This design was run with a modified .lib file in place of the original IHP SG13G2 PDK's. Gate delays, capacitances and power were changed (see the excerpt below), so these are not the results of the original IHP SG13G2. The PDK's .lef, .gds and wire RC files are unchanged.

[config.mk]
export PLATFORM = ihp-sg13g2
export DESIGN_NAME = fnd_scan_decoder_flat
export DESIGN_NICKNAME = d
export VERILOG_FILES = /design/src/rtl/fnd_scan_decoder_pkg.sv /design/src/rtl/fnd_scan_decoder_if.sv /design/src/rtl/fnd_scan_decoder_seg_decode.sv /design/src/rtl/fnd_scan_decoder.sv /design/src/flat_wrapper.sv
export SDC_FILE = /design/constraint.sdc
export NUM_CORES = 1
export LEC_CHECK = 0
export BUFFER_PORTS_ARGS = -buffer_cell sg13g2_buf_4
export CAP_MARGIN = 20
export CORE_ASPECT_RATIO = 2
export CORE_MARGIN = 30
export CORE_UTILIZATION = 55
export CTS_BUF_LIST = sg13g2_buf_8
export DETAILED_ROUTE_END_ITERATION = 8
export LIB_FILES = /design/modified/sg13g2_stdcell_typ_1p20V_25C.lib
export PLACE_DENSITY = 0.77
export SYNTH_ARGS = -nofsm -noshare
export SYNTH_HDL_FRONTEND = slang
export SYNTH_SLANG_ARGS = --single-unit
[constraint.sdc]
create_clock -name MCLK -period 2 [get_ports MCLK]
set_input_delay 0.1 -clock MCLK [delete_from_list [all_inputs] [get_ports MCLK]]
set_output_delay 0.1 -clock MCLK [all_outputs]
set_load 0.01 [all_outputs]
[src/rtl/fnd_scan_decoder_pkg.sv]
// Shared constants for the 7-segment display path: segment bytes (active low),
// display codes, anode selects and the frame FSM state type.
package fnd_pkg;

   // Hex digit patterns, bit order {a,b,c,d,e,f,g,dp}, 0 = segment lit
   localparam logic [7:0] SEG_X0 = 8'h03;
   localparam logic [7:0] SEG_X1 = 8'h9F;
   localparam logic [7:0] SEG_X2 = 8'h25;
   localparam logic [7:0] SEG_X3 = 8'h0D;
   localparam logic [7:0] SEG_X4 = 8'h99;
   localparam logic [7:0] SEG_X5 = 8'h49;
   localparam logic [7:0] SEG_X6 = 8'h41;
   localparam logic [7:0] SEG_X7 = 8'h1B;
   localparam logic [7:0] SEG_X8 = 8'h01;
   localparam logic [7:0] SEG_X9 = 8'h09;
   localparam logic [7:0] SEG_XA = 8'h11;
   localparam logic [7:0] SEG_XB = 8'hC1;
   localparam logic [7:0] SEG_XC = 8'hE5;
   localparam logic [7:0] SEG_XD = 8'h85;
   localparam logic [7:0] SEG_XE = 8'h61;
   localparam logic [7:0] SEG_XF = 8'h71;

   localparam logic [7:0] SEG_A     = 8'h7F;
   localparam logic [7:0] SEG_B     = 8'hBF;
   localparam logic [7:0] SEG_C     = 8'hDF;
   localparam logic [7:0] SEG_D     = 8'hEF;
   localparam logic [7:0] SEG_E     = 8'hF7;
   localparam logic [7:0] SEG_F     = 8'hFB;
   localparam logic [7:0] SEG_G     = 8'hFD;
   localparam logic [7:0] SEG_BLANK = 8'hFF;
   localparam logic [7:0] SEG_DP    = 8'hFE;

   localparam logic [4:0] CODE_SEG_A = 5'h10;
   localparam logic [4:0] CODE_BLANK = 5'h17;
   localparam logic [4:0] CODE_DP    = 5'h1F;

   localparam logic [2:0] AN_D2   = 3'b011;
   localparam logic [2:0] AN_D1   = 3'b101;
   localparam logic [2:0] AN_D0   = 3'b110;
   localparam logic [2:0] AN_NONE = 3'b111;

   localparam logic [14:0] DIGIT_CODE_RST = {CODE_BLANK, CODE_BLANK, CODE_BLANK};

   typedef enum logic [1:0] {
      ST_IDLE   = 2'd0,
      ST_HAVE2  = 2'd1,
      ST_HAVE21 = 2'd2
   } frame_state_e;

   typedef enum logic [1:0] {
      DIG_NONE = 2'd0,
      DIG_0    = 2'd1,
      DIG_1    = 2'd2,
      DIG_2    = 2'd3
   } digit_sel_e;

   // Anything other than exactly one low anode line selects nothing
   function automatic digit_sel_e anode_to_digit(input logic [2:0] an_n);
      digit_sel_e sel;
      case (an_n)
         AN_D2:   sel = DIG_2;
         AN_D1:   sel = DIG_1;
         AN_D0:   sel = DIG_0;
         default: sel = DIG_NONE;
      endcase
      return sel;
   endfunction

   function automatic logic is_hex_code(input logic [4:0] code);
      return (code[4] == 1'b0);
   endfunction

endpackage

[src/rtl/fnd_scan_decoder_if.sv]
// Display bus plus decoded results. The driver/monitor side uses master,
// the scan decoder uses slave.
interface fnd_scan_decoder_if;
   logic [7:0]  nFND;
   logic [2:0]  nANODE;
   logic [11:0] PAGE;
   logic [14:0] DIGIT_CODE;
   logic        PAGE_VALID;
   logic        WAITMODE;
   logic        DECODE_ERR;
   logic        SCAN_STALL;

   modport master (
      output nFND, nANODE,
      input  PAGE, DIGIT_CODE, PAGE_VALID, WAITMODE, DECODE_ERR, SCAN_STALL
   );

   modport slave (
      input  nFND, nANODE,
      output PAGE, DIGIT_CODE, PAGE_VALID, WAITMODE, DECODE_ERR, SCAN_STALL
   );
endinterface

[src/rtl/fnd_scan_decoder_seg_decode.sv]
// Inverse segment map: active-low segment byte to 5-bit display code.
// Unknown patterns decode as blank with err raised.
module fnd_seg_decode
   import fnd_pkg::*;
(
   input  logic [7:0] seg_n,
   output logic [4:0] code,
   output logic       err
);

   // Single table lookup; codes 10..16 are the lone segments a..g
   always_comb begin
      code = CODE_BLANK;
      err  = 1'b0;
      case (seg_n)
         SEG_X0:    code = 5'h00;
         SEG_X1:    code = 5'h01;
         SEG_X2:    code = 5'h02;
         SEG_X3:    code = 5'h03;
         SEG_X4:    code = 5'h04;
         SEG_X5:    code = 5'h05;
         SEG_X6:    code = 5'h06;
         SEG_X7:    code = 5'h07;
         SEG_X8:    code = 5'h08;
         SEG_X9:    code = 5'h09;
         SEG_XA:    code = 5'h0A;
         SEG_XB:    code = 5'h0B;
         SEG_XC:    code = 5'h0C;
         SEG_XD:    code = 5'h0D;
         SEG_XE:    code = 5'h0E;
         SEG_XF:    code = 5'h0F;
         SEG_A:     code = CODE_SEG_A;
         SEG_B:     code = 5'h11;
         SEG_C:     code = 5'h12;
         SEG_D:     code = 5'h13;
         SEG_E:     code = 5'h14;
         SEG_F:     code = 5'h15;
         SEG_G:     code = 5'h16;
         SEG_BLANK: code = CODE_BLANK;
         SEG_DP:    code = CODE_DP;
         default: begin
            code = CODE_BLANK;
            err  = 1'b1;
         end
      endcase
   end

endmodule

[src/rtl/fnd_scan_decoder.sv]
// Receive side of the multiplexed 7-segment bus: synchronise, wait for each
// digit to settle, decode, assemble 2->1->0 frames and publish the page.
module fnd_scan_decoder
   import fnd_pkg::*;
#(
   parameter int SETTLE_CYCLES  = 16,
   parameter int TIMEOUT_CYCLES = 4096
) (
   input logic MCLK,
   input logic RST,
   fnd_scan_decoder_if.slave bus
);

   localparam logic [7:0]  SETTLE_MAX  = 8'(SETTLE_CYCLES);
   localparam logic [15:0] TIMEOUT_MAX = 16'(TIMEOUT_CYCLES);

   logic [7:0]   fnd_meta_q, fnd_meta_d, fnd_sync_q, fnd_sync_d, fnd_prev_q, fnd_prev_d;
   logic [2:0]   an_meta_q, an_meta_d, an_sync_q, an_sync_d, an_prev_q, an_prev_d;
   logic [7:0]   settle_cnt_q, settle_cnt_d;
   logic         captured_q, captured_d;
   logic [15:0]  idle_cnt_q, idle_cnt_d;
   frame_state_e state_q, state_d;
   logic [4:0]   code2_q, code2_d, code1_q, code1_d;
   logic         err2_q, err2_d, err1_q, err1_d;
   logic [11:0]  page_q, page_d;
   logic [14:0]  digit_code_q, digit_code_d;
   logic         page_valid_q, page_valid_d;
   logic         waitmode_q, waitmode_d;
   logic         decode_err_q, decode_err_d;
   logic         scan_stall_q, scan_stall_d;

   digit_sel_e   digit_sel_s;
   logic         an_changed_s, stable_s, capture_s, stall_hit_s;
   logic [4:0]   dec_code_s;
   logic         dec_err_s;

   fnd_seg_decode u_seg_decode (
      .seg_n (fnd_sync_q),
      .code  (dec_code_s),
      .err   (dec_err_s)
   );

   // Synchroniser chain, settle counter and capture strobe
   always_comb begin
      fnd_meta_d   = bus.nFND;
      fnd_sync_d   = fnd_meta_q;
      fnd_prev_d   = fnd_sync_q;
      an_meta_d    = bus.nANODE;
      an_sync_d    = an_meta_q;
      an_prev_d    = an_sync_q;
      digit_sel_s  = anode_to_digit(an_sync_q);
      an_changed_s = (an_sync_q != an_prev_q);
      stable_s     = (digit_sel_s != DIG_NONE) && !an_changed_s && (fnd_sync_q == fnd_prev_q);
      settle_cnt_d = settle_cnt_q;
      if (!stable_s) begin
         settle_cnt_d = 8'd0;
      end else if (settle_cnt_q < SETTLE_MAX) begin
         settle_cnt_d = settle_cnt_q + 8'd1;
      end else begin
         settle_cnt_d = settle_cnt_q;
      end
      capture_s = stable_s && !captured_q && (settle_cnt_q == (SETTLE_MAX - 8'd1));
      if (an_changed_s) begin
         captured_d = 1'b0;
      end else if (capture_s) begin
         captured_d = 1'b1;
      end else begin
         captured_d = captured_q;
      end
   end

   // Stall watchdog; a capture always wins over saturation
   always_comb begin
      idle_cnt_d = idle_cnt_q;
      if (capture_s) begin
         idle_cnt_d = 16'd0;
      end else if (idle_cnt_q < TIMEOUT_MAX) begin
         idle_cnt_d = idle_cnt_q + 16'd1;
      end else begin
         idle_cnt_d = idle_cnt_q;
      end
      stall_hit_s  = (idle_cnt_d == TIMEOUT_MAX);
      scan_stall_d = stall_hit_s;
   end

   // Frame assembly and publish; out-of-order digits silently restart the frame
   always_comb begin
      state_d      = state_q;
      code2_d      = code2_q;
      code1_d      = code1_q;
      err2_d       = err2_q;
      err1_d       = err1_q;
      page_d       = page_q;
      digit_code_d = digit_code_q;
      page_valid_d = 1'b0;
      waitmode_d   = waitmode_q;
      decode_err_d = decode_err_q;
      if (capture_s) begin
         case (digit_sel_s)
            DIG_2: begin
               state_d = ST_HAVE2;
               code2_d = dec_code_s;
               err2_d  = dec_err_s;
               err1_d  = 1'b0;
            end
            DIG_1: begin
               if (state_q == ST_HAVE2) begin
                  state_d = ST_HAVE21;
                  code1_d = dec_code_s;
                  err1_d  = dec_err_s;
               end else begin
                  state_d = ST_IDLE;
               end
            end
            DIG_0: begin
               state_d = ST_IDLE;
               if (state_q == ST_HAVE21) begin
                  page_valid_d = 1'b1;
                  digit_code_d = {code2_q, code1_q, dec_code_s};
                  decode_err_d = err2_q | err1_q | dec_err_s;
                  if (is_hex_code(code2_q) && is_hex_code(code1_q) && is_hex_code(dec_code_s)) begin
                     page_d     = {code2_q[3:0], code1_q[3:0], dec_code_s[3:0]};
                     waitmode_d = 1'b0;
                  end else begin
                     page_d     = page_q;
                     waitmode_d = 1'b1;
                  end
               end else begin
                  page_valid_d = 1'b0;
               end
            end
            default: state_d = state_q;
         endcase
      end else if (stall_hit_s) begin
         state_d = ST_IDLE;
      end else begin
         state_d = state_q;
      end
   end

   // Input-side registers
   always_ff @(posedge MCLK or posedge RST) begin
      if (RST) begin
         fnd_meta_q   <= 8'hFF;
         fnd_sync_q   <= 8'hFF;
         fnd_prev_q   <= 8'hFF;
         an_meta_q    <= 3'b111;
         an_sync_q    <= 3'b111;
         an_prev_q    <= 3'b111;
         settle_cnt_q <= 8'd0;
         captured_q   <= 1'b0;
         idle_cnt_q   <= 16'd0;
      end else begin
         fnd_meta_q   <= fnd_meta_d;
         fnd_sync_q   <= fnd_sync_d;
         fnd_prev_q   <= fnd_prev_d;
         an_meta_q    <= an_meta_d;
         an_sync_q    <= an_sync_d;
         an_prev_q    <= an_prev_d;
         settle_cnt_q <= settle_cnt_d;
         captured_q   <= captured_d;
         idle_cnt_q   <= idle_cnt_d;
      end
   end

   // Frame state and published outputs
   always_ff @(posedge MCLK or posedge RST) begin
      if (RST) begin
         state_q      <= ST_IDLE;
         code2_q      <= CODE_BLANK;
         code1_q      <= CODE_BLANK;
         err2_q       <= 1'b0;
         err1_q       <= 1'b0;
         page_q       <= 12'h000;
         digit_code_q <= DIGIT_CODE_RST;
         page_valid_q <= 1'b0;
         waitmode_q   <= 1'b0;
         decode_err_q <= 1'b0;
         scan_stall_q <= 1'b0;
      end else begin
         state_q      <= state_d;
         code2_q      <= code2_d;
         code1_q      <= code1_d;
         err2_q       <= err2_d;
         err1_q       <= err1_d;
         page_q       <= page_d;
         digit_code_q <= digit_code_d;
         page_valid_q <= page_valid_d;
         waitmode_q   <= waitmode_d;
         decode_err_q <= decode_err_d;
         scan_stall_q <= scan_stall_d;
      end
   end

   assign bus.PAGE       = page_q;
   assign bus.DIGIT_CODE = digit_code_q;
   assign bus.PAGE_VALID = page_valid_q;
   assign bus.WAITMODE   = waitmode_q;
   assign bus.DECODE_ERR = decode_err_q;
   assign bus.SCAN_STALL = scan_stall_q;

endmodule

[src/flat_wrapper.sv]
// flat-port wrapper written by rule: the top's interface ports become plain ports
module fnd_scan_decoder_flat import fnd_pkg::*;
#(
   parameter int SETTLE_CYCLES  = 16,
   parameter int TIMEOUT_CYCLES = 4096
)
  (MCLK, RST, bus_nFND, bus_nANODE, bus_PAGE, bus_DIGIT_CODE, bus_PAGE_VALID, bus_WAITMODE, bus_DECODE_ERR, bus_SCAN_STALL);
  fnd_scan_decoder_if bus_i ();
  input logic MCLK;
  input logic RST;
  input wire logic [$bits(bus_i.nFND)-1:0] bus_nFND;
  input wire logic [$bits(bus_i.nANODE)-1:0] bus_nANODE;
  output wire logic [$bits(bus_i.PAGE)-1:0] bus_PAGE;
  output wire logic [$bits(bus_i.DIGIT_CODE)-1:0] bus_DIGIT_CODE;
  output wire logic [$bits(bus_i.PAGE_VALID)-1:0] bus_PAGE_VALID;
  output wire logic [$bits(bus_i.WAITMODE)-1:0] bus_WAITMODE;
  output wire logic [$bits(bus_i.DECODE_ERR)-1:0] bus_DECODE_ERR;
  output wire logic [$bits(bus_i.SCAN_STALL)-1:0] bus_SCAN_STALL;
  assign bus_i.nFND = bus_nFND;
  assign bus_i.nANODE = bus_nANODE;
  assign bus_PAGE = bus_i.PAGE;
  assign bus_DIGIT_CODE = bus_i.DIGIT_CODE;
  assign bus_PAGE_VALID = bus_i.PAGE_VALID;
  assign bus_WAITMODE = bus_i.WAITMODE;
  assign bus_DECODE_ERR = bus_i.DECODE_ERR;
  assign bus_SCAN_STALL = bus_i.SCAN_STALL;
  fnd_scan_decoder #(.SETTLE_CYCLES(SETTLE_CYCLES), .TIMEOUT_CYCLES(TIMEOUT_CYCLES)) u_core (.MCLK(MCLK), .RST(RST), .bus(bus_i));
endmodule
[ihp-sg13g2_excerpts/config.mk]
# From ihp-sg13g2/config.mk (excerpt)
# The design's config.mk overrides what is set with ?=.
export DONT_USE_CELLS += \
sg13g2_lgcp_1 \
sg13g2_sighold \
sg13g2_slgcp_1 \
sg13g2_dfrbp_2
export IO_PLACER_V ?= Metal2
export IO_PLACER_H ?= Metal3
export CORE_MARGIN ?= 17.5
export PLACE_DENSITY ?= 0.65
export MIN_ROUTING_LAYER    ?= Metal2
export MAX_ROUTING_LAYER    ?= Metal5
[ihp-sg13g2_excerpts/tech.lef]
# From ihp-sg13g2/lef/sg13g2_tech.lef (excerpt)
LAYER Metal1
  TYPE ROUTING ;
  DIRECTION HORIZONTAL ;
  PITCH 0.42 ;
  WIDTH 0.16 ;
END Metal1
LAYER Metal2
  TYPE ROUTING ;
  DIRECTION VERTICAL ;
  PITCH 0.48 ;
  WIDTH 0.20 ;
END Metal2
LAYER Metal3
  TYPE ROUTING ;
  DIRECTION HORIZONTAL ;
  PITCH 0.42 ;
  WIDTH 0.20 ;
END Metal3
LAYER Metal4
  TYPE ROUTING ;
  DIRECTION VERTICAL ;
  PITCH 0.48 ;
  WIDTH 0.20 ;
END Metal4
LAYER Metal5
  TYPE ROUTING ;
  DIRECTION HORIZONTAL ;
  PITCH 0.42 ;
  WIDTH 0.20 ;
END Metal5
# From ihp-sg13g2/lef/sg13g2_stdcell.lef (excerpt)
SITE CoreSite
  CLASS CORE ;
  SIZE 0.48 BY 3.78 ;
END CoreSite
[ihp-sg13g2_excerpts/setRC.tcl]
# From ihp-sg13g2/setRC.tcl (excerpt)
# Resistance in kohm and capacitance in pF, per um of wire. Final timing uses extracted values instead.
set_layer_rc -layer Metal2 -resistance 2.53519E-03 -capacitance 1.69121E-04
set_layer_rc -layer Metal3 -resistance 1.54329E-03 -capacitance 1.82832E-04
set_layer_rc -layer Metal4 -resistance 6.31424E-04 -capacitance 1.66454E-04
set_layer_rc -layer Metal5 -resistance 6.84051E-04 -capacitance 8.57431E-05
set_wire_rc -signal -resistance 2.07259E-03 -capacitance 1.73072E-04
set_wire_rc -clock -resistance 2.48603E-03 -capacitance 1.44812E-04
[ihp-sg13g2_excerpts/modified/cells.lib]
/* modified .lib: these are not the original PDK's values */
/* An excerpt, not the whole library; the values are the modified ones that the flow read. It holds,
   for a selection of cell families, the type with the most instances after synthesis of the first
   run. It also covers part of the worst setup path after layout of the first run. Delay tables are
   given for some arcs of that path, cut to the rows and columns near its slews and loads. Further
   tables are examples, with their first few index points only. Everything else is left out. */
/* /design/modified/sg13g2_stdcell_typ_1p20V_25C.lib (modified) */
library (sg13g2_stdcell_typ_1p20V_25C) {
  delay_model : table_lookup;
  capacitive_load_unit (1,pf);
  leakage_power_unit : "1pW";
  time_unit : "1ns";
  voltage_unit : "1V";
  nom_voltage : 1.2;
  power_lut_template (POWER_7x7ds1) {
    variable_1 : input_transition_time;
    variable_2 : total_output_net_capacitance;
  }
  lu_table_template (TIMING_DELAY_7x7ds1) {
    variable_1 : input_net_transition;
    variable_2 : total_output_net_capacitance;
  }
  power_lut_template (passive_POWER_7x1ds1) {
    variable_1 : input_transition_time;
  }
  cell (sg13g2_a21oi_1) {
    area : 9.072;
    cell_leakage_power : 78.9891;
    pin (Y) {
      direction : "output";
      function : "!((A1*A2)+B1)";
      timing () {
        related_pin : "A2";
        timing_sense : negative_unate;
        timing_type : combinational;
        cell_rise (TIMING_DELAY_7x7ds1) {
          index_1 ("0.0186, 0.0966");
          index_2 ("0.001, 0.0234, 0.039");
          values ( \
            "0.0412091, 0.139838, 0.207598", \
            "0.0623434, 0.164728, 0.232594" \
          );
        }
      }
    }
    pin (A1) {
      direction : "input";
      capacitance : 0.00253169;
      rise_capacitance : 0.00250817;
      fall_capacitance : 0.00255521;
    }
    pin (A2) {
      direction : "input";
      capacitance : 0.00256157;
      rise_capacitance : 0.00260049;
      fall_capacitance : 0.00252265;
    }
    pin (B1) {
      direction : "input";
      capacitance : 0.00241776;
      rise_capacitance : 0.00247699;
      fall_capacitance : 0.00235854;
    }
  }
  cell (sg13g2_and2_1) {
    area : 9.072;
    cell_leakage_power : 81.1899;
    pin (X) {
      direction : "output";
      function : "(A*B)";
    }
    pin (A) {
      direction : "input";
      capacitance : 0.00195777;
      rise_capacitance : 0.00195916;
      fall_capacitance : 0.00195637;
    }
    pin (B) {
      direction : "input";
      capacitance : 0.00195281;
      rise_capacitance : 0.00199391;
      fall_capacitance : 0.00191171;
    }
  }
  cell (sg13g2_and3_1) {
    area : 12.7008;
    pin (X) {
      direction : "output";
      function : "(A*B*C)";
      timing () {
        related_pin : "B";
        timing_sense : positive_unate;
        timing_type : combinational;
        cell_rise (TIMING_DELAY_7x7ds1) {
          index_1 ("0.0966, 0.174, 0.3294");
          index_2 ("0.001, 0.0234, 0.039");
          values ( \
            "0.1778, 0.282178, 0.342652", \
            "0.209002, 0.31566, 0.376271", \
            "0.255542, 0.366464, 0.426937" \
          );
        }
      }
    }
    pin (A) {
      direction : "input";
      capacitance : 0.0019525;
      rise_capacitance : 0.00194702;
      fall_capacitance : 0.00195798;
    }
    pin (B) {
      direction : "input";
      capacitance : 0.0019361;
      rise_capacitance : 0.00196853;
      fall_capacitance : 0.00190366;
    }
    pin (C) {
      direction : "input";
      capacitance : 0.00194231;
      rise_capacitance : 0.00198399;
      fall_capacitance : 0.00190063;
    }
  }
  cell (sg13g2_buf_1) {
    area : 7.2576;
    cell_leakage_power : 101.492;
    pin (X) {
      direction : "output";
      function : "A";
      timing () {
        related_pin : "A";
        timing_sense : positive_unate;
        timing_type : combinational;
        cell_rise (TIMING_DELAY_7x7ds1) {
          index_1 ("0.0186, 0.0966, 0.174");
          index_2 ("0.001, 0.0234, 0.039");
          values ( \
            "0.0477129, 0.110702, 0.152535", \
            "0.0796553, 0.143259, 0.18516", \
            "0.0996365, 0.163948, 0.205769" \
          );
        }
      }
    }
    pin (A) {
      direction : "input";
      capacitance : 0.00224076;
      rise_capacitance : 0.0022698;
      fall_capacitance : 0.00221171;
    }
  }
  cell (sg13g2_dfrbpq_1) {
    area : 48.9888;
    cell_leakage_power : 255.258;
    pin (Q) {
      direction : "output";
      function : "IQ";
      timing () {
        related_pin : "CLK";
        timing_sense : non_unate;
        timing_type : rising_edge;
        cell_rise (TIMING_DELAY_7x7ds1) {
          index_1 ("0.0186, 0.0966");
          index_2 ("0.0234, 0.039");
          values ( \
            "0.192754, 0.230439", \
            "0.225941, 0.263727" \
          );
        }
      }
    }
    pin (CLK) {
      direction : "input";
      capacitance : 0.00196647;
      rise_capacitance : 0.00210824;
      fall_capacitance : 0.00180108;
      internal_power () {
        rise_power (passive_POWER_7x1ds1) {
          index_1 ("0.0186, 0.0966");
          values ( \
            "0.0119305, 0.0115133" \
          );
        }
      }
    }
    pin (D) {
      direction : "input";
      capacitance : 0.00100793;
      rise_capacitance : 0.00100077;
      fall_capacitance : 0.0010151;
    }
    pin (RESET_B) {
      direction : "input";
      capacitance : 0.00361153;
      rise_capacitance : 0.00361858;
      fall_capacitance : 0.00360565;
    }
    ff (IQ,IQN) {
      clear : "RESET_B'";
      clocked_on : "CLK";
      next_state : "D";
    }
  }
  cell (sg13g2_inv_1) {
    area : 5.4432;
    cell_leakage_power : 34.0217;
    pin (Y) {
      direction : "output";
      function : "!(A)";
      timing () {
        related_pin : "A";
        timing_sense : negative_unate;
        timing_type : combinational;
        cell_rise (TIMING_DELAY_7x7ds1) {
          index_1 ("0.0186, 0.0966");
          index_2 ("0.001, 0.0234");
          values ( \
            "0.0197421, 0.081501", \
            "0.0382401, 0.122284" \
          );
        }
      }
    }
    pin (A) {
      direction : "input";
      capacitance : 0.00246601;
      rise_capacitance : 0.00251051;
      fall_capacitance : 0.00242151;
    }
  }
  cell (sg13g2_mux2_1) {
    area : 18.144;
    cell_leakage_power : 137.95;
    pin (X) {
      direction : "output";
      function : "(!S*A0)+(S*A1)";
      timing () {
        related_pin : "A1";
        timing_sense : positive_unate;
        timing_type : combinational;
        cell_fall (TIMING_DELAY_7x7ds1) {
          index_1 ("0.0186, 0.0966");
          index_2 ("0.001, 0.0234, 0.039");
          values ( \
            "0.128031, 0.226734, 0.276256", \
            "0.169851, 0.269857, 0.319637" \
          );
        }
      }
      internal_power () {
        related_pin : "S";
        rise_power (POWER_7x7ds1) {
          index_1 ("0.0186, 0.0966, 0.174");
          index_2 ("0.001, 0.0234");
          values ( \
            "0.00698911, 0.00728217", \
            "0.00691878, 0.00719698", \
            "0.00689476, 0.00711844" \
          );
        }
      }
    }
    pin (A0) {
      direction : "input";
      capacitance : 0.00194638;
      rise_capacitance : 0.00197611;
      fall_capacitance : 0.00191666;
    }
    pin (A1) {
      direction : "input";
      capacitance : 0.00201923;
      rise_capacitance : 0.00204883;
      fall_capacitance : 0.00198962;
    }
    pin (S) {
      direction : "input";
      capacitance : 0.00353522;
      rise_capacitance : 0.00356761;
      fall_capacitance : 0.00350282;
    }
  }
  cell (sg13g2_nand2_1) {
    area : 7.2576;
    cell_leakage_power : 37.373;
    pin (Y) {
      direction : "output";
      function : "!(A*B)";
      timing () {
        related_pin : "A";
        timing_sense : negative_unate;
        timing_type : combinational;
        cell_rise (TIMING_DELAY_7x7ds1) {
          index_1 ("0.0186, 0.0966");
          index_2 ("0.001, 0.0234");
          values ( \
            "0.022718, 0.0868603", \
            "0.0437056, 0.129513" \
          );
        }
      }
    }
    pin (A) {
      direction : "input";
      capacitance : 0.00236646;
      rise_capacitance : 0.00240066;
      fall_capacitance : 0.00233226;
    }
    pin (B) {
      direction : "input";
      capacitance : 0.00244206;
      rise_capacitance : 0.00253874;
      fall_capacitance : 0.00234536;
    }
  }
  cell (sg13g2_nor2_1) {
    area : 7.2576;
    cell_leakage_power : 70.485;
    pin (Y) {
      direction : "output";
      function : "!(A+B)";
    }
    pin (A) {
      direction : "input";
      capacitance : 0.00252376;
      rise_capacitance : 0.00250011;
      fall_capacitance : 0.00254742;
    }
    pin (B) {
      direction : "input";
      capacitance : 0.00242282;
      rise_capacitance : 0.002484;
      fall_capacitance : 0.00236163;
    }
  }
  cell (sg13g2_nor3_1) {
    area : 9.072;
    pin (Y) {
      direction : "output";
      function : "!(A+B+C)";
      timing () {
        related_pin : "A";
        timing_sense : negative_unate;
        timing_type : combinational;
        cell_fall (TIMING_DELAY_7x7ds1) {
          index_1 ("0.0966, 0.174");
          index_2 ("0.001, 0.0234, 0.039");
          values ( \
            "0.0572355, 0.121903, 0.156637", \
            "0.0751572, 0.156931, 0.197252" \
          );
        }
      }
    }
    pin (A) {
      direction : "input";
      capacitance : 0.00249911;
      rise_capacitance : 0.00246521;
      fall_capacitance : 0.00253301;
    }
    pin (B) {
      direction : "input";
      capacitance : 0.00250848;
      rise_capacitance : 0.0025005;
      fall_capacitance : 0.00251646;
    }
    pin (C) {
      direction : "input";
      capacitance : 0.00240597;
      rise_capacitance : 0.00247023;
      fall_capacitance : 0.00234171;
    }
  }
  cell (sg13g2_o21ai_1) {
    area : 9.072;
    cell_leakage_power : 59.5208;
    pin (Y) {
      direction : "output";
      function : "!((A1+A2)*B1)";
      timing () {
        related_pin : "A1";
        timing_sense : negative_unate;
        timing_type : combinational;
        cell_rise (TIMING_DELAY_7x7ds1) {
          index_1 ("0.0186, 0.0966, 0.174");
          index_2 ("0.001, 0.0234");
          values ( \
            "0.0507995, 0.169957", \
            "0.0724647, 0.194584", \
            "0.0865518, 0.215661" \
          );
        }
      }
      internal_power () {
        related_pin : "B1";
        rise_power (POWER_7x7ds1) {
          index_1 ("0.0186, 0.0966");
          index_2 ("0.001, 0.0234, 0.039");
          values ( \
            "0.00177792, 0.00231708, 0.00230907", \
            "0.00161691, 0.00206929, 0.0021102" \
          );
        }
      }
    }
    pin (A1) {
      direction : "input";
      capacitance : 0.00286582;
      rise_capacitance : 0.00294455;
      fall_capacitance : 0.00278708;
    }
    pin (A2) {
      direction : "input";
      capacitance : 0.00283951;
      rise_capacitance : 0.00299841;
      fall_capacitance : 0.00268061;
    }
    pin (B1) {
      direction : "input";
      capacitance : 0.00272819;
      rise_capacitance : 0.00280468;
      fall_capacitance : 0.00265169;
    }
  }
  cell (sg13g2_or4_1) {
    area : 14.5152;
    cell_leakage_power : 121.627;
    pin (X) {
      direction : "output";
      function : "(A+B+C+D)";
      timing () {
        related_pin : "A";
        timing_sense : positive_unate;
        timing_type : combinational;
        cell_rise (TIMING_DELAY_7x7ds1) {
          index_1 ("0.0186, 0.0966");
          index_2 ("0.001, 0.0234");
          values ( \
            "0.0925435, 0.187952", \
            "0.151563, 0.246762" \
          );
        }
      }
    }
    pin (A) {
      direction : "input";
      capacitance : 0.00248434;
      rise_capacitance : 0.00249698;
      fall_capacitance : 0.00247169;
    }
    pin (B) {
      direction : "input";
      capacitance : 0.00239726;
      rise_capacitance : 0.00243096;
      fall_capacitance : 0.00236358;
    }
    pin (C) {
      direction : "input";
      capacitance : 0.00236581;
      rise_capacitance : 0.00241476;
      fall_capacitance : 0.00231688;
    }
    pin (D) {
      direction : "input";
      capacitance : 0.002287;
      rise_capacitance : 0.00238711;
      fall_capacitance : 0.00218689;
    }
  }
  cell (sg13g2_xnor2_1) {
    area : 14.5152;
    cell_leakage_power : 97.3835;
    pin (Y) {
      direction : "output";
      function : "!(A^B)";
      timing () {
        related_pin : "A";
        timing_sense : non_unate;
        timing_type : combinational;
        cell_rise (TIMING_DELAY_7x7ds1) {
          index_1 ("0.0186, 0.0966");
          index_2 ("0.001, 0.0234");
          values ( \
            "0.0495005, 0.169638", \
            "0.0745634, 0.198911" \
          );
        }
      }
    }
    pin (A) {
      direction : "input";
      capacitance : 0.00483474;
      rise_capacitance : 0.00486328;
      fall_capacitance : 0.0048062;
    }
    pin (B) {
      direction : "input";
      capacitance : 0.00437595;
      rise_capacitance : 0.00439426;
      fall_capacitance : 0.00435763;
    }
  }
}
Results with the modified .lib:
; ---- Word level (Yosys, flattened, before mapping)
; Index checks and enable logic that the tools add are counted.
[word_totals]
latch_bits = 0
elab_cells = 107
n_memories = 0
mem_bits_rw = 0
in_bits = 13
rom_bits = 0
ff_bits = 103
[classes]
addsub = 2
n_lt_le_gt_ge = 2
eq_ne = 40
n_shift = 0
bitwise = 5
reduce_logical = 19
muxes = 19
multipliers = 0
n_div = 0
[op_table]
columns = cell, count
row1 = $pmux 5 s24, 1
row2 = $eq 8x8->1 const B, 13
row3 = $eq 8x7->1 const B, 5
row4 = $mux 16, 2
row5 = $reduce_or 25->1, 1
row6 = $eq 8x4->1 const B, 3
row7 = $add 16x1->16 const B, 1
row8 = $eq 16x13->1 const B, 1
row9 = $eq 8x5->1 const B, 2
row10 = $lt 16x13->1 const B, 1
row11 = $mux 8, 2
row12 = $pmux 2 s3, 2
row13 = $reduce_and 3->1, 3
row14 = $add 8x1->8 const B, 1
row15 = $eq 8x1->1 const B, 1
row16 = $eq 8x2->1 const B, 1
row17 = $eq 8x6->1 const B, 1
row18 = $eq 8x8->1, 1
row19 = $lt 8x5->1 const B, 1
row20 = $mux 1, 8
row21 = $reduce_bool 2->1, 4
row22 = $eq 2x2->1 const B, 3
row23 = $eq 3x3->1 const B, 2
row24 = $logic_and 1x1->1, 6
row25 = 13 further kinds, 21

; ---- Logic depth before layout (Yosys ltp)
; Gate-level depths: netlist of the first run.
[logic_depth]
word_depth = 11
mapped_depth = 10
ltp_nobuf = 6

; ---- Cells and area by module
; From an unflattened synthesis of the first run, not the netlist that was laid out.
[unflattened]
hier_cells = 457
area_unflattened_um2 = 8556.5
[by_module_without_submodules]
columns = mod, cells_per_inst, area_per_inst_um2, n_inst, seq_area_each_um2
row1 = fnd_scan_decoder, 342, 7433.5, 1, 5045.8
row2 = fnd_seg_decode, 115, 1123.0, 1, 0.0

; ---- Worst setup path after synthesis of the first run
; OpenSTA, ideal clock, no wires.
[synth_timing]
path_type = flip-flop to flip-flop
from = register u_core.fnd_sync_q[2] (netlist: u_core.fnd_prev_d[2])
to = register u_core.digit_code_q[3] (netlist: u_core.bus.DIGIT_CODE[3])
path_stages_with_launch = 9
slack_ps = 466
n_path_buf = 2
required_time_ps = 1891
arrival_time_ps = 1425
path_cell_list = dfrbpq_1 > buf_4 > xnor2_1 > nand4_1 > or4_1 > buf_4 > or4_1 > inv_1 > mux2_1
[synth_between]
elab_chain_len = 5
word_cells_on_any_way = 30
[synth_rtl]
columns = element, line
row1 = "start, declared", fnd_scan_decoder.sv:17  ; logic [7:0] fnd_meta_q, fnd_meta_d, fnd_sync_q, fnd_sync_d, fnd_prev_q, fnd_prev_d;
row2 = "start signal, assigned", fnd_scan_decoder.sv:155  ; fnd_sync_q <= fnd_sync_d;
row3 = "parallel branches: the longest is 5 deep, another holds $pmux 5 s24", n/a
row4 = "end signal, assigned", fnd_scan_decoder.sv:187  ; digit_code_q <= digit_code_d;
row5 = "end, declared", fnd_scan_decoder.sv:26  ; logic [14:0] digit_code_q, digit_code_d;
; Parallel ways; which one is timed is not known.
; A chain may end at the register's enable or synchronous reset.

; ---- Worst setup path in the final report of the first run
[layout_timing]
from = register u_core.fnd_sync_q[3] (netlist: u_core.fnd_prev_d[3])
to = register u_core.page_q[8] (netlist: u_core.bus.PAGE[8])
[layout_between]
elab_chain_len = 5
word_cells_on_any_way = 32
[layout_rtl]
columns = element, line
row1 = $eq 8x8->1 (tied with other cells), fnd_scan_decoder_seg_decode.sv:15  ; case (seg_n)
row2 = $pmux 5 s24 or $logic_and 1x1->1 (tied branches), "fnd_scan_decoder_seg_decode.sv:15, fnd_scan_decoder.sv:53"
row3 = $not 1->1 or $logic_and 1x1->1 (tied branches), "fnd_scan_decoder_pkg.sv:70, fnd_scan_decoder.sv:62"
row4 = $logic_and 1x1->1 (on tied branches), "fnd_scan_decoder.sv:121, fnd_scan_decoder.sv:62"
row5 = $reduce_and 4->1 (no source line) (*), n/a
row6 = "end signal, assigned", fnd_scan_decoder.sv:186  ; page_q <= page_d;
row7 = "end, declared", fnd_scan_decoder.sv:25  ; logic [11:0] page_q, page_d;
; Mark *: on every way between the ends. The rest lies on a longest branch, timed or not.

; ---- The excerpt's cells in the synthesized netlist of the first run
[synth_cells_by_type]
columns = cell, count, total_area_um2
row1 = dfrbpq_1, 103, 5045.8
row2 = inv_1, 43, 234.1
row3 = nor2_1, 36, 261.3
row4 = nand2_1, 34, 246.8
row5 = o21ai_1, 31, 281.2
row6 = buf_1, 20, 145.2
row7 = mux2_1, 19, 344.7
row8 = and2_1, 19, 172.4
row9 = xnor2_1, 18, 261.3
row10 = nor3_1, 16, 145.2
row11 = a21oi_1, 9, 81.6
row12 = or4_1, 6, 87.1
row13 = and3_1, 3, 38.1
row14 = types not in the excerpt (16), 128, 1456.7
row15 = all cells, 485, 8801.4

; ---- Worst setup path after layout of the first run, arc by arc
; With extracted wires. A load is pins plus wire; the timer also models wire resistance, so a delay can differ from the table's value at that load.
[layout_path_start]
path_type = flip-flop to flip-flop
launch_clock_arrival_ns = 0.2213
[layout_path_arcs]
columns = cell, pins, edges, input_wire_delay_ns, input_slew_ns, load_pF, cell_delay_ns
row1 = dfrbpq_1, CLK to Q, rise to rise, 0.0000, 0.0271, 0.0280, 0.2074
row2 = buf_1, A to X, rise to rise, 0.0002, 0.1039, 0.0226, 0.1429
row3 = buf_1, A to X, rise to rise, 0.0001, 0.0956, 0.0287, 0.1566
row4 = nor3_1, A to Y, rise to fall, 0.0001, 0.1180, 0.0071, 0.0812
row5 = mux2_1, A1 to X, fall to fall, 0.0000, 0.0525, 0.0061, 0.1687
row6 = a21oi_1, A2 to Y, fall to rise, 0.0001, 0.0576, 0.0144, 0.1118
row7 = and3_1, B to X, rise to rise, 0.0002, 0.1070, 0.0084, 0.2166
row8 = a21o_1, A1 to X, rise to rise, 0.0001, 0.0746, 0.0330, 0.1531
row9 = buf_1, A to X, rise to rise, 0.0004, 0.1067, 0.0248, 0.1496
row10 = mux2_1, S to X, rise to fall, 0.0001, 0.1034, 0.0038, 0.2406
[layout_capture]
arrival_time_ns = 1.8512
required_time_ns = 2.1100
slack_ns = 0.2587

Results with the modified .lib:
==> metrics, run 1 <==
drt first pass iters 4; RSZ-0062 raised after global routing no; failing checks fanout limit; Setup Fix Bufs, Post-CTS 0; Worst EP required around 2100 ps; Core Region 0.01578 mm²; clock skew about 6.4 ps; TritonCTS clock tree done; Total Wirelength 14630 µm; width of the die 149.5 µm; GRT Util Overall 0.05910; Detailed Place HPWL 11250 µm; Yosys cell types 29; CTS sink cnt around 100; FMAX 0.5743 GHz; maxcap violations 0; well tap count 0; crit path capture type flop; DRC errors left 0; htree depth 4; syn_area_per_cell 18.15 µm²; number of CTS-inserted buffers 17; hold_ws 164.8 ps; Cell Pwr Density around 430 mW/mm²; register area share after synthesis 0.5733; Post-CTS Hold Fix Bufs 11; pins over their fanout limit 1; vias between 3k and 4k; total power roughly 4.3 mW; Pleak 247.0 nW; Metal4 WL 643 µm; Yosys warning total 1; antenna cell count 0; Slew @ Worst Pin 337.4 ps; Final Hold Vio Count 0; GPL Wtd Cong 0.5236; wire length on Metal2 about 8100 µm; top cell type's share of synthesized area 0.5733; vias per cell 6.329; Slew HR 0.8655; Worst Path Arrival approximately 1900 ps; synth top area cells dfrbpq_1 (57%), mux2_1 (3.9%), o21ai_1 (3.2%); Hold Crit Class flop to flop; crit start category flop; die height between 200 and 250 µm; Layout Nets 584; die area 0.03570 mm²; pin count of the biggest net entering global routing 17; first-pass GRT wire length 24040 µm; std cell rows 47; syn nets 498; Metal3 wire length 5929 µm; Routed Antenna Nets 0; cell taking the most area after synthesis dfrbpq_1; average wire per standard cell 25.31 µm; port bufs 43; P&R area growth vs syn 14.57%; GRT overflow 0; finished layout cell area 0.01008 mm²; fraction of layout instances using a drive strength above 1 0.1107; Setup TNS 0 ps; placed inst area between 0.009 and 0.01 mm²; Initial DRC Count between 150 and 200; Starting Density 0.5579; Most used DFF post-synth dfrbpq_1; initial antenna violation count 0; kind of critical path flop to flop; Worst-path clk slew 30 ps; most common cell in the netlist dfrbpq_1; IO Count 44; crit path max fanout 7; final setup fails 0; clock tree buffer depth 2; Post-synth top cells dfrbpq_1 (103), inv_1 (43), nor2_1 (36); Fillers 765; Peak VDD IR 3.009 mV; crit share post-route 0.8706; Tmin final 1741 ps; Post-Syn Instances 485; clk root buf buf_8; synthesized flop and latch total 103; vias in the first global route 3671; Clk Latency, worst-skew pair 220 ps; Slew Limit Fails 0; post-CTS resize count 0; status finished with violations; Mapped Area 0.008802 mm²
-- through the flow --
step | utilization | worst slack [ps] | std cells
after floorplan | - | 465.6 | 485
after detailed placement | 0.5993 | 286.7 | 541
after CTS | 0.6392 | 265.4 | 578
after global routing | 0.6392 | 101.0 | 578
after global placement | 0.5993 | 314.3 | 541
final | 0.6392 | 258.7 | 578
-- routing by layer --
| metal | track usage | share of wire | up-vias |
|---|---|---|---|
| Metal1 | - | - | 1890 |
| Metal2 | 0.1589 | 0.55 | 1664 |
| Metal3 | 0.08375 | 0.41 | 104 |
| Metal4 | 0.001117 | 0.044 | 0 |
| Metal5 | 0 | 0 | - |
-- where the power goes --
group	internal (mW)	total (mW)	switching, mW
combinational	0.0692	0.147	0.0775
sequential	3.01	3.03	0.0155
clock	0.704	1.13	0.421
-- critical path: stages (launching register included) --
cell	delay [ps]
dfrbpq_1	210
buf_1	140
buf_1	160
nor3_1	80
mux2_1	170
a21oi_1	110
and3_1	220
a21o_1	150
buf_1	150
mux2_1	240
-- cells by family after synthesis --
| kind of cell | synth area share |
|---|---|
| AND/OR/NAND/NOR | 0.2029 |
| multiplexers | 0.03917 |
| AO/OA/AOI/OAI | 0.06614 |
| XOR/XNOR | 0.05607 |
| flip-flops | 0.5733 |
| buffers and inverters | 0.06246 |
-- cells in the final DEF, fill, tap and decap left out --
cell | Yosys | final
or4_1 | 6 | 6
a221oi_1 | 3 | 3
nand2_1 | 34 | 34
mux2_1 | 19 | 19
nand3b_1 | 2 | 2
o21ai_1 | 31 | 31
and3_1 | 3 | 3
and4_1 | 3 | 3
xnor2_1 | 18 | 18
inv_1 | 43 | 52
a21o_1 | 7 | 7
nor2b_1 | 13 | 13
nor4_2 | 2 | 2
or3_1 | 3 | 3
xor2_1 | 16 | 16
dfrbpq_1 | 103 | 103
buf_2 | 6 | 2
buf_1 | 20 | 45
nand2b_1 | 7 | 7
nand4_1 | 15 | 15
or2_1 | 2 | 2
nor3_1 | 16 | 16
buf_4 | 8 | 43
nand3_1 | 21 | 21
dlygate4sd3_1 | 0 | 11
nor2_1 | 36 | 36
buf_8 | 0 | 17
a21oi_1 | 9 | 9
nor4_1 | 12 | 12
and2_1 | 19 | 19
a22oi_1 | 8 | 8
-- final cells by class --
class / instances / area (µm²) / area share
Clock inverter: 9 / 48.99 / 0.004858
Sequential cell: 103 / 5046 / 0.5004
Inverter: 43 / 234.1 / 0.02321
Multi-Input combinational cell: 305 / 3206 / 0.3179
Timing Repair Buffer: 101 / 1149 / 0.1139
Clock buffer: 17 / 401.0 / 0.03976
-- final timing paths --
check,startpoint,endpoint,slack [ps],depth (start not counted)
setup / recovery,u_core.fnd_prev_d[3]$_DFF_PP1_,u_core.bus.PAGE[8]$_DFFE_PP0P_,260,9
max in group asynchronous,RST,u_core.bus.DIGIT_CODE[8]$_DFFE_PP0P_,1260,5
hold reg to reg,u_core.an_meta_q[1]$_DFF_PP1_,u_core.an_prev_d[1]$_DFF_PP1_,160,0
hold / removal,u_core.an_meta_q[1]$_DFF_PP1_,u_core.an_prev_d[1]$_DFF_PP1_,160,0
min in group asynchronous,RST,u_core.an_prev_q[0]$_DFF_PP1_,260,3
setup reg to reg,u_core.fnd_prev_d[3]$_DFF_PP1_,u_core.bus.PAGE[8]$_DFFE_PP0P_,260,9
-- registers in the layout (all words and copies together), names as in the netlist --
| name | cells |
|---|---|
| u_core.captured_q | 1 |
| u_core.idle_cnt_q | 16 |
| u_core.bus.PAGE_VALID | 1 |
| u_core.err1_q | 1 |
| u_core.code2_q | 5 |
| u_core.fnd_meta_q | 8 |
| u_core.bus.WAITMODE | 1 |
| u_core.an_prev_d | 3 |
| u_core.fnd_prev_q | 8 |
| u_core.settle_cnt_q | 8 |
| u_core.bus.DECODE_ERR | 1 |
| u_core.bus.DIGIT_CODE | 15 |
| u_core.bus.PAGE | 12 |
| u_core.bus.SCAN_STALL | 1 |
| u_core.an_meta_q | 3 |
| u_core.state_q | 2 |
| u_core.err2_q | 1 |
| u_core.an_prev_q | 3 |
| u_core.fnd_prev_d | 8 |
| u_core.code1_q | 5 |
Power figures use the tool's default switching activity.
==> inputs of run 2 (changes only) <==
--- a/config.mk
+++ b/config.mk
@@ -9,11 +9,11 @@
 export CAP_MARGIN = 20
 export CORE_ASPECT_RATIO = 2
 export CORE_MARGIN = 30
-export CORE_UTILIZATION = 55
+export CORE_UTILIZATION = 60
 export CTS_BUF_LIST = sg13g2_buf_8
 export DETAILED_ROUTE_END_ITERATION = 8
 export LIB_FILES = /design/modified/sg13g2_stdcell_typ_1p20V_25C.lib
-export PLACE_DENSITY = 0.77
+export PLACE_DENSITY = 0.83
 export SYNTH_ARGS = -nofsm -noshare
 export SYNTH_HDL_FRONTEND = slang
 export SYNTH_SLANG_ARGS = --single-unit
Results with the modified .lib:
==> run 2 against run 1 <==
Net effect: the flow still finishes with violations (fanout limit); largest power group unchanged; total power decreased by 0.51%; clock-buffer cell count stayed put; clock skew fell by 0.69 ps.
==> metrics, run 2 (synthesis results as in run 1) <==
finished layout cell area 0.01008 mm² (about the same); commonest non-fill, non-tap cell in the layout dfrbpq_1 (unchanged); failing checks fanout limit (unchanged); max reg flops 16 (unchanged); Layout Nets 584 (unchanged); average wire per standard cell 24.69 µm (was 25.31 µm); Hold Crit Class flop to flop (unchanged); crit path max fanout 8 (was 7); initial antenna violation count 0 (unchanged); first-pass GRT wire length 22860 µm (was 24040 µm); Starting Density 0.6090 (was 0.5579); htree depth 4 (unchanged); GRT Util Overall 0.05903 (was 0.05910); Reg with most FFs u_core.idle_cnt_q (unchanged); crit start category flop (unchanged); Worst Path Arrival 1870 ps (was 1850 ps); Cell Pwr Density 424.3 mW/mm² (was 426.4 mW/mm²); Setup TNS 0 ps (unchanged); Core Region 0.01445 mm² (was 0.01578 mm²); width of the die 145.6 µm (was 149.5 µm); crit path capture type flop (unchanged); Clk Latency, worst-skew pair 220 ps (about the same); well tap count 0 (unchanged); clk root buf buf_8 (unchanged); P&R area growth vs syn 14.55% (was 14.57%); crit share post-route 0.8832 (was 0.8706); GRT overflow 0 (unchanged); DRC errors left 0 (unchanged); vias 3612 (was 3658); std cell rows 45 (was 47); Peak VDD IR 5.736 mV (was 3.009 mV); TritonCTS clock tree done (unchanged); Finished Core Util 0.6977 (was 0.6392); Pleak 203.3 nW (was 247.0 nW); maxcap violations 0 (unchanged); FMAX 0.5661 GHz (was 0.5743 GHz); vias per cell 6.249 (was 6.329); CTS sink cnt 103 (unchanged); status finished with violations (unchanged); die area 0.03368 mm² (was 0.03570 mm²); pins over their fanout limit 1 (unchanged); pin count of the biggest net entering global routing 17 (unchanged); port bufs 43 (unchanged); Final Hold Vio Count 0 (unchanged); placed inst area 0.009451 mm² (was 0.009455 mm²); total power 4.278 mW (was 4.300 mW); final setup fails 0 (unchanged); clock skew 5.662 ps (was 6.351 ps); die height 231.3 µm (was 238.9 µm); GPL Wtd Cong 0.5226 (was 0.5236); Worst EP required 2110 ps (about the same); Tmin final 1766 ps (was 1741 ps); RSZ-0062 raised after global routing no (unchanged); Routed Antenna Nets 0 (unchanged); Slew HR 0.8484 (was 0.8655); Slew Limit Fails 0 (unchanged); drt first pass iters 4 (unchanged); number of CTS-inserted buffers 17 (unchanged); Detailed Place HPWL 11130 µm (was 11250 µm); Fillers 638 (was 765); fraction of layout instances using a drive strength above 1 0.1090 (was 0.1107); kind of critical path flop to flop (unchanged); most frequent cells in the layout dfrbpq_1 (103), inv_1 (52), buf_1 (47) (was dfrbpq_1 (103), inv_1 (52), buf_1 (45)); Slew @ Worst Pin 380.0 ps (was 337.4 ps); IO Count 44 (unchanged); Worst-path clk slew 30 ps (about the same); Total Wirelength 14270 µm (was 14630 µm); antenna cell count 0 (unchanged); Initial DRC Count 180 (was 191); clock tree buffer depth 2 (unchanged); vias in the first global route 3603 (was 3671)
-- run 2: changes by cell type in the layout (fill, tap and decap cells not counted) --
cell,previous run,this run
a21o_2,0,1
buf_2,2,0
buf_1,45,47
a21o_1,7,6
-- run 2: path summary, 6_finish.rpt --
| path | start | end | slack [ps] | cells after the start |
|---|---|---|---|---|
| setup / recovery | u_core.fnd_prev_d[7]$_DFF_PP1_ | u_core.bus.PAGE[10]$_DFFE_PP0P_ | 230 | 9 |
| min in group asynchronous | RST | u_core.idle_cnt_q[15]$_DFF_PP0_ | 230 | 2 |
| setup reg to reg | u_core.fnd_prev_d[7]$_DFF_PP1_ | u_core.bus.PAGE[10]$_DFFE_PP0P_ | 230 | 9 |
| hold reg to reg | u_core.an_meta_q[0]$_DFF_PP1_ | u_core.an_prev_d[0]$_DFF_PP1_ | 160 | 0 |
| max in group asynchronous | RST | u_core.fnd_prev_q[7]$_DFF_PP1_ | 1210 | 5 |
| hold / removal | u_core.an_meta_q[0]$_DFF_PP1_ | u_core.an_prev_d[0]$_DFF_PP1_ | 160 | 0 |
-- run 2: final cells by class --
class | instances | area, µm² | area share
Sequential cell | 103 | 5046 | 0.5005
Multi-Input combinational cell | 305 | 3208 | 0.3182
Timing Repair Buffer | 101 | 1145 | 0.1136
Clock buffer | 17 | 401.0 | 0.03977
Inverter | 43 | 234.1 | 0.02321
Clock inverter | 9 | 48.99 | 0.004859
-- run 2: routing by layer --
layer	vias up	global-route usage	share of wire	wire length (µm)
Metal4	0	0.003839	0.055	783
Metal1	1888	-	-	-
Metal2	1601	0.1553	0.54	7660
Metal3	123	0.08525	0.41	5826
Metal5	-	0	0	0
-- run 2: repair_timing --
| action | 4_1_cts | 5_1_grt |
|---|---|---|
| setup endpoints to repair | 0 | 1 |
| hold buffers | 11 | 0 |
| setup buffers | 0 | 0 |
| resized for setup | 0 | 1 |
| endpoints found under the hold margin | 11 | 0 |
-- run 2: where the power goes --
part           total [mW]  switching (mW)  internal [mW]
Combinational       0.148          0.0786         0.0693
Sequential           3.03          0.0141           3.01
Clock                1.10           0.399          0.704
Total                4.28           0.492           3.79
-- run 2: metrics by stage --
stage          hold WS [ps]  setup slack (ps)  cells
3_5_place_dp          158.5             210.4    541
5_1_grt               166.6             68.72    578
2_1_floorplan         144.4             465.6    485
6_report              162.5             233.5    578
3_3_place_gp          158.8             235.8    541
4_1_cts               164.3             198.7    578
-- run 2: critical path, stage by stage, from the launching register on --
cell      delay, ps
dfrbpq_1        210
buf_1           170
buf_1           150
nor3_1           70
mux2_1          160
a21oi_1         110
and3_1          230
a21o_2          150
buf_1           150
mux2_1          250
==> inputs of run 3 (changes only) <==
--- a/config.mk
+++ b/config.mk
@@ -5,14 +5,16 @@
 export SDC_FILE = /design/constraint.sdc
 export NUM_CORES = 1
 export LEC_CHECK = 0
+export ABC_AREA = 1
 export BUFFER_PORTS_ARGS = -buffer_cell sg13g2_buf_4
 export CAP_MARGIN = 20
 export CORE_ASPECT_RATIO = 2
 export CORE_MARGIN = 30
-export CORE_UTILIZATION = 60
+export CORE_UTILIZATION = 59
 export CTS_BUF_LIST = sg13g2_buf_8
 export DETAILED_ROUTE_END_ITERATION = 8
 export LIB_FILES = /design/modified/sg13g2_stdcell_typ_1p20V_25C.lib
+export MAX_ROUTING_LAYER = Metal4
 export PLACE_DENSITY = 0.83
 export SYNTH_ARGS = -nofsm -noshare
 export SYNTH_HDL_FRONTEND = slang
Results with the modified .lib:
==> run 3 against run 2 <==
Net effect: the run still ends with fanout limit unresolved; clock power hardly changed; sequential cell count unchanged; area after synthesis shrank 7.3%; first-iteration DRC count up 79%; worst hold slack got worse by 31 ps; synthesized cell count rose by 2.1%; core utilization increased by 1.5 points; die area is 3.8% lower; routed wire length shrank 0.22%; combinational power down 26%; critical path type unchanged; highest routed layer unchanged.
==> metrics, run 3 <==
status finished with violations (unchanged); failing checks fanout limit (unchanged); std cell rows 43 (was 45); cell taking the most area after synthesis dfrbpq_1 (unchanged); XOR/XNOR Fraction of Synth Area 0.02490 (was 0.05607); Simple-Gate Fraction of Synth Area 0.2117 (was 0.2029); htree depth 4 (unchanged); largest family of logic cells by synthesized area simple AND/OR/NAND/NOR gates (unchanged); most common cell in the netlist dfrbpq_1 (unchanged); GPL Wtd Cong 0.6356 (was 0.5226); crit share post-route 0.8472 (was 0.8832); post-synthesis mux area share 0 (was 0.03917); final setup fails 0 (unchanged); crit path buf inv count 4 (was 3); Yosys warning total 1 (unchanged); Hold Crit Class input port to async pin (was flop to flop); clock skew 4.323 ps (was 5.662 ps); kind of critical path flop to flop (unchanged); Post-Syn Instances 495 (was 485); Starting Density 0.6082 (was 0.6090); Worst Path Arrival 1800 ps (was 1870 ps); width of the die 143.2 µm (was 145.6 µm); drt first pass iters 4 (unchanged); crit path max fanout 8 (unchanged); crit start category flop (unchanged); average wire per standard cell 23.85 µm (was 24.69 µm); DRC errors left 0 (unchanged); CP dominant cell by count nand2_1 (was buf_1); syn nets 508 (was 498); pins over their fanout limit 1 (unchanged); P&R area growth vs syn 17.23% (was 14.55%); Pleak 176.5 nW (was 203.3 nW); Compound-Gate Fraction of Synth Area 0.07447 (was 0.06614); Detailed Place HPWL 11180 µm (was 11130 µm); Mapped Area 0.008161 mm² (was 0.008802 mm²); initial antenna violation count 0 (unchanged); crit path cell chain inv_1 > nand2_1 > nor3_1 > nand4_1 > nand3_1 > nor3_1 > nand2_1 > inv_1 > nor3_2 > inv_4 > buf_1 > nand2_1 > o21ai_1 (was buf_1 > buf_1 > nor3_1 > mux2_1 > a21oi_1 > and3_1 > a21o_2 > buf_1 > mux2_1); Peak VDD IR 4.352 mV (was 5.736 mV); Reg with most FFs u_core.idle_cnt_q (unchanged); maxcap violations 0 (unchanged); TritonCTS clock tree done (unchanged); Slew HR 0.8933 (was 0.8484); GRT Util Overall 0.08744 (was 0.05903); Slew @ Worst Pin 267.4 ps (was 380.0 ps); die area 0.03240 mm² (was 0.03368 mm²); Slew Limit Fails 0 (unchanged); Layout Nets 603 (was 584); clk root buf buf_8 (unchanged); Final Instance Count excl. Fillers 597 (was 578); finished layout cell area 0.009567 mm² (was 0.01008 mm²); Worst-path clk slew 30 ps (about the same); CTS sink cnt 103 (unchanged); GRT overflow 0 (unchanged); vias in the first global route 3423 (was 3603); Setup TNS 0 ps (unchanged); most frequent cells in the layout inv_1 (105), dfrbpq_1 (103), nand2_1 (89) (was dfrbpq_1 (103), inv_1 (52), buf_1 (47)); Routed Antenna Nets 0 (unchanged); Post-synth top cells dfrbpq_1 (103), inv_1 (96), nand2_1 (89) (was dfrbpq_1 (103), inv_1 (43), nor2_1 (36)); vias 3628 (was 3612); Initial DRC Count 322 (was 180); Clk Latency, worst-skew pair 220 ps (about the same); vias per cell 6.077 (was 6.249); Fillers 620 (was 638); CP top delay family simple AND/OR/NAND/NOR gates (was buffers and inverters); first-pass GRT wire length 22710 µm (was 22860 µm); hold_ws 131.6 ps (was 162.5 ps); register area share after synthesis 0.6183 (was 0.5733); Final Hold Vio Count 0 (unchanged); multi-input logic area 0.002538 mm² (was 0.003208 mm²); total power 4.257 mW (was 4.278 mW); die height 226.3 µm (was 231.3 µm); syn_area_per_cell 16.49 µm² (was 18.15 µm²); RSZ-0062 raised after global routing no (unchanged); synthesized flop and latch total 103 (unchanged); max reg flops 16 (unchanged); pin count of the biggest net entering global routing 17 (unchanged); Tmin final 1694 ps (was 1766 ps); total placed cells including tap cells 560 (was 541); clock tree buffer depth 2 (unchanged); Worst EP required 2110 ps (about the same); CP max stage delay 230 ps (was 250 ps); register area 0.005046 mm² (unchanged); synth top area cells dfrbpq_1 (62%), nand2_1 (7.9%), inv_1 (6.4%) (was dfrbpq_1 (57%), mux2_1 (3.9%), o21ai_1 (3.2%)); CP max-delay cell nor3_2 (was mux2_1); Yosys cell types 22 (was 29); Cell Pwr Density 445.0 mW/mm² (was 424.3 mW/mm²); placed inst area 0.008938 mm² (was 0.009451 mm²); Core Region 0.01342 mm² (was 0.01445 mm²); commonest non-fill, non-tap cell in the layout inv_1 (was dfrbpq_1); Most used DFF post-synth dfrbpq_1 (unchanged); IO Count 44 (unchanged); top cell type's share of synthesized area 0.6183 (was 0.5733); well tap count 0 (unchanged); fraction of layout instances using a drive strength above 1 0.1156 (was 0.1090); FMAX 0.5902 GHz (was 0.5661 GHz); port bufs 43 (unchanged); Setup Fix Bufs, Post-CTS 0 (unchanged); crit path capture type flop (unchanged); number of CTS-inserted buffers 17 (unchanged); Total Wirelength 14240 µm (was 14270 µm); antenna cell count 0 (unchanged)
-- run 3: changes by cell type in the layout (fill, tap and decap cells not counted), sizes merged, moves of 10 or more --
cell,before,now
nor4,14,4
nor2,36,47
xor2,16,4
buf,107,87
nor3,16,26
o21ai,31,46
inv,52,106
nand2,34,91
mux2,19,0
and2,19,0
-- run 3: layout make-up --
cell class	count	area share
Clock buffer	17	0.04191
Clock inverter	9	0.005120
Inverter	97	0.05576
Multi-Input combinational cell	290	0.2653
Sequential cell	103	0.5274
Timing Repair Buffer	81	0.1045
-- run 3: metrics by stage --
stage,utilization,worst slack (ps)
after detailed placement,0.6660,355.0
after global routing,0.7130,123.1
after CTS,0.7130,327.6
after global placement,0.6660,435.2
after floorplan,-,524.5
final,0.7130,305.6
-- run 3: final timing paths --
path / startpoint / to / slack (ps) / depth (start not counted)
min: RST / u_core.fnd_meta_q[7]$_DFF_PP1_ / 130 / 2
max: u_core.fnd_prev_d[0]$_DFF_PP1_ / u_core.bus.PAGE[10]$_DFFE_PP0P_ / 310 / 13
max reg2reg: u_core.fnd_prev_d[0]$_DFF_PP1_ / u_core.bus.PAGE[10]$_DFFE_PP0P_ / 310 / 13
max in group asynchronous: RST / u_core.bus.DIGIT_CODE[6]$_DFFE_PP1P_ / 1250 / 5
min reg2reg: u_core.an_meta_q[0]$_DFF_PP1_ / u_core.an_prev_d[0]$_DFF_PP1_ / 170 / 0
min in group MCLK: u_core.an_meta_q[0]$_DFF_PP1_ / u_core.an_prev_d[0]$_DFF_PP1_ / 170 / 0
-- run 3: power breakdown --
part	internal, mW	switching, mW
logic	0.0497	0.0606
clock network	0.704	0.418
registers	3.01	0.0123
-- run 3: repair_timing --
action                                 in CTS  in global routing
resized for setup                           0                  0
endpoints found under the hold margin      11                  0
hold buffers                               11                  0
-- run 3: per-layer routing --
metal   up-vias  wire length [µm]  track usage  part of all wire
Metal5        -                 0            -                 0
Metal2     1624              8462       0.1859              0.59
Metal1     1857                 -            -                 -
Metal4        0               940     0.001385             0.066
Metal3      147              4834      0.07745              0.34
-- run 3: cells by family (layout without fill, tap and decap cells) --
group | Yosys count | count (layout)
buf+inv | 102 | 204
xor+xnor | 14 | 14
simple gates | 210 | 210
compound gates | 66 | 66
flops | 103 | 103
-- run 3: worst reg2reg max path, delay by kind of cell, from the launching register on --
family	cells	stage delay, ps
AND/OR/NAND/NOR	8	1010
AO/OA/AOI/OAI	1	50
buffers and inverters	4	350
flip-flops	1	170
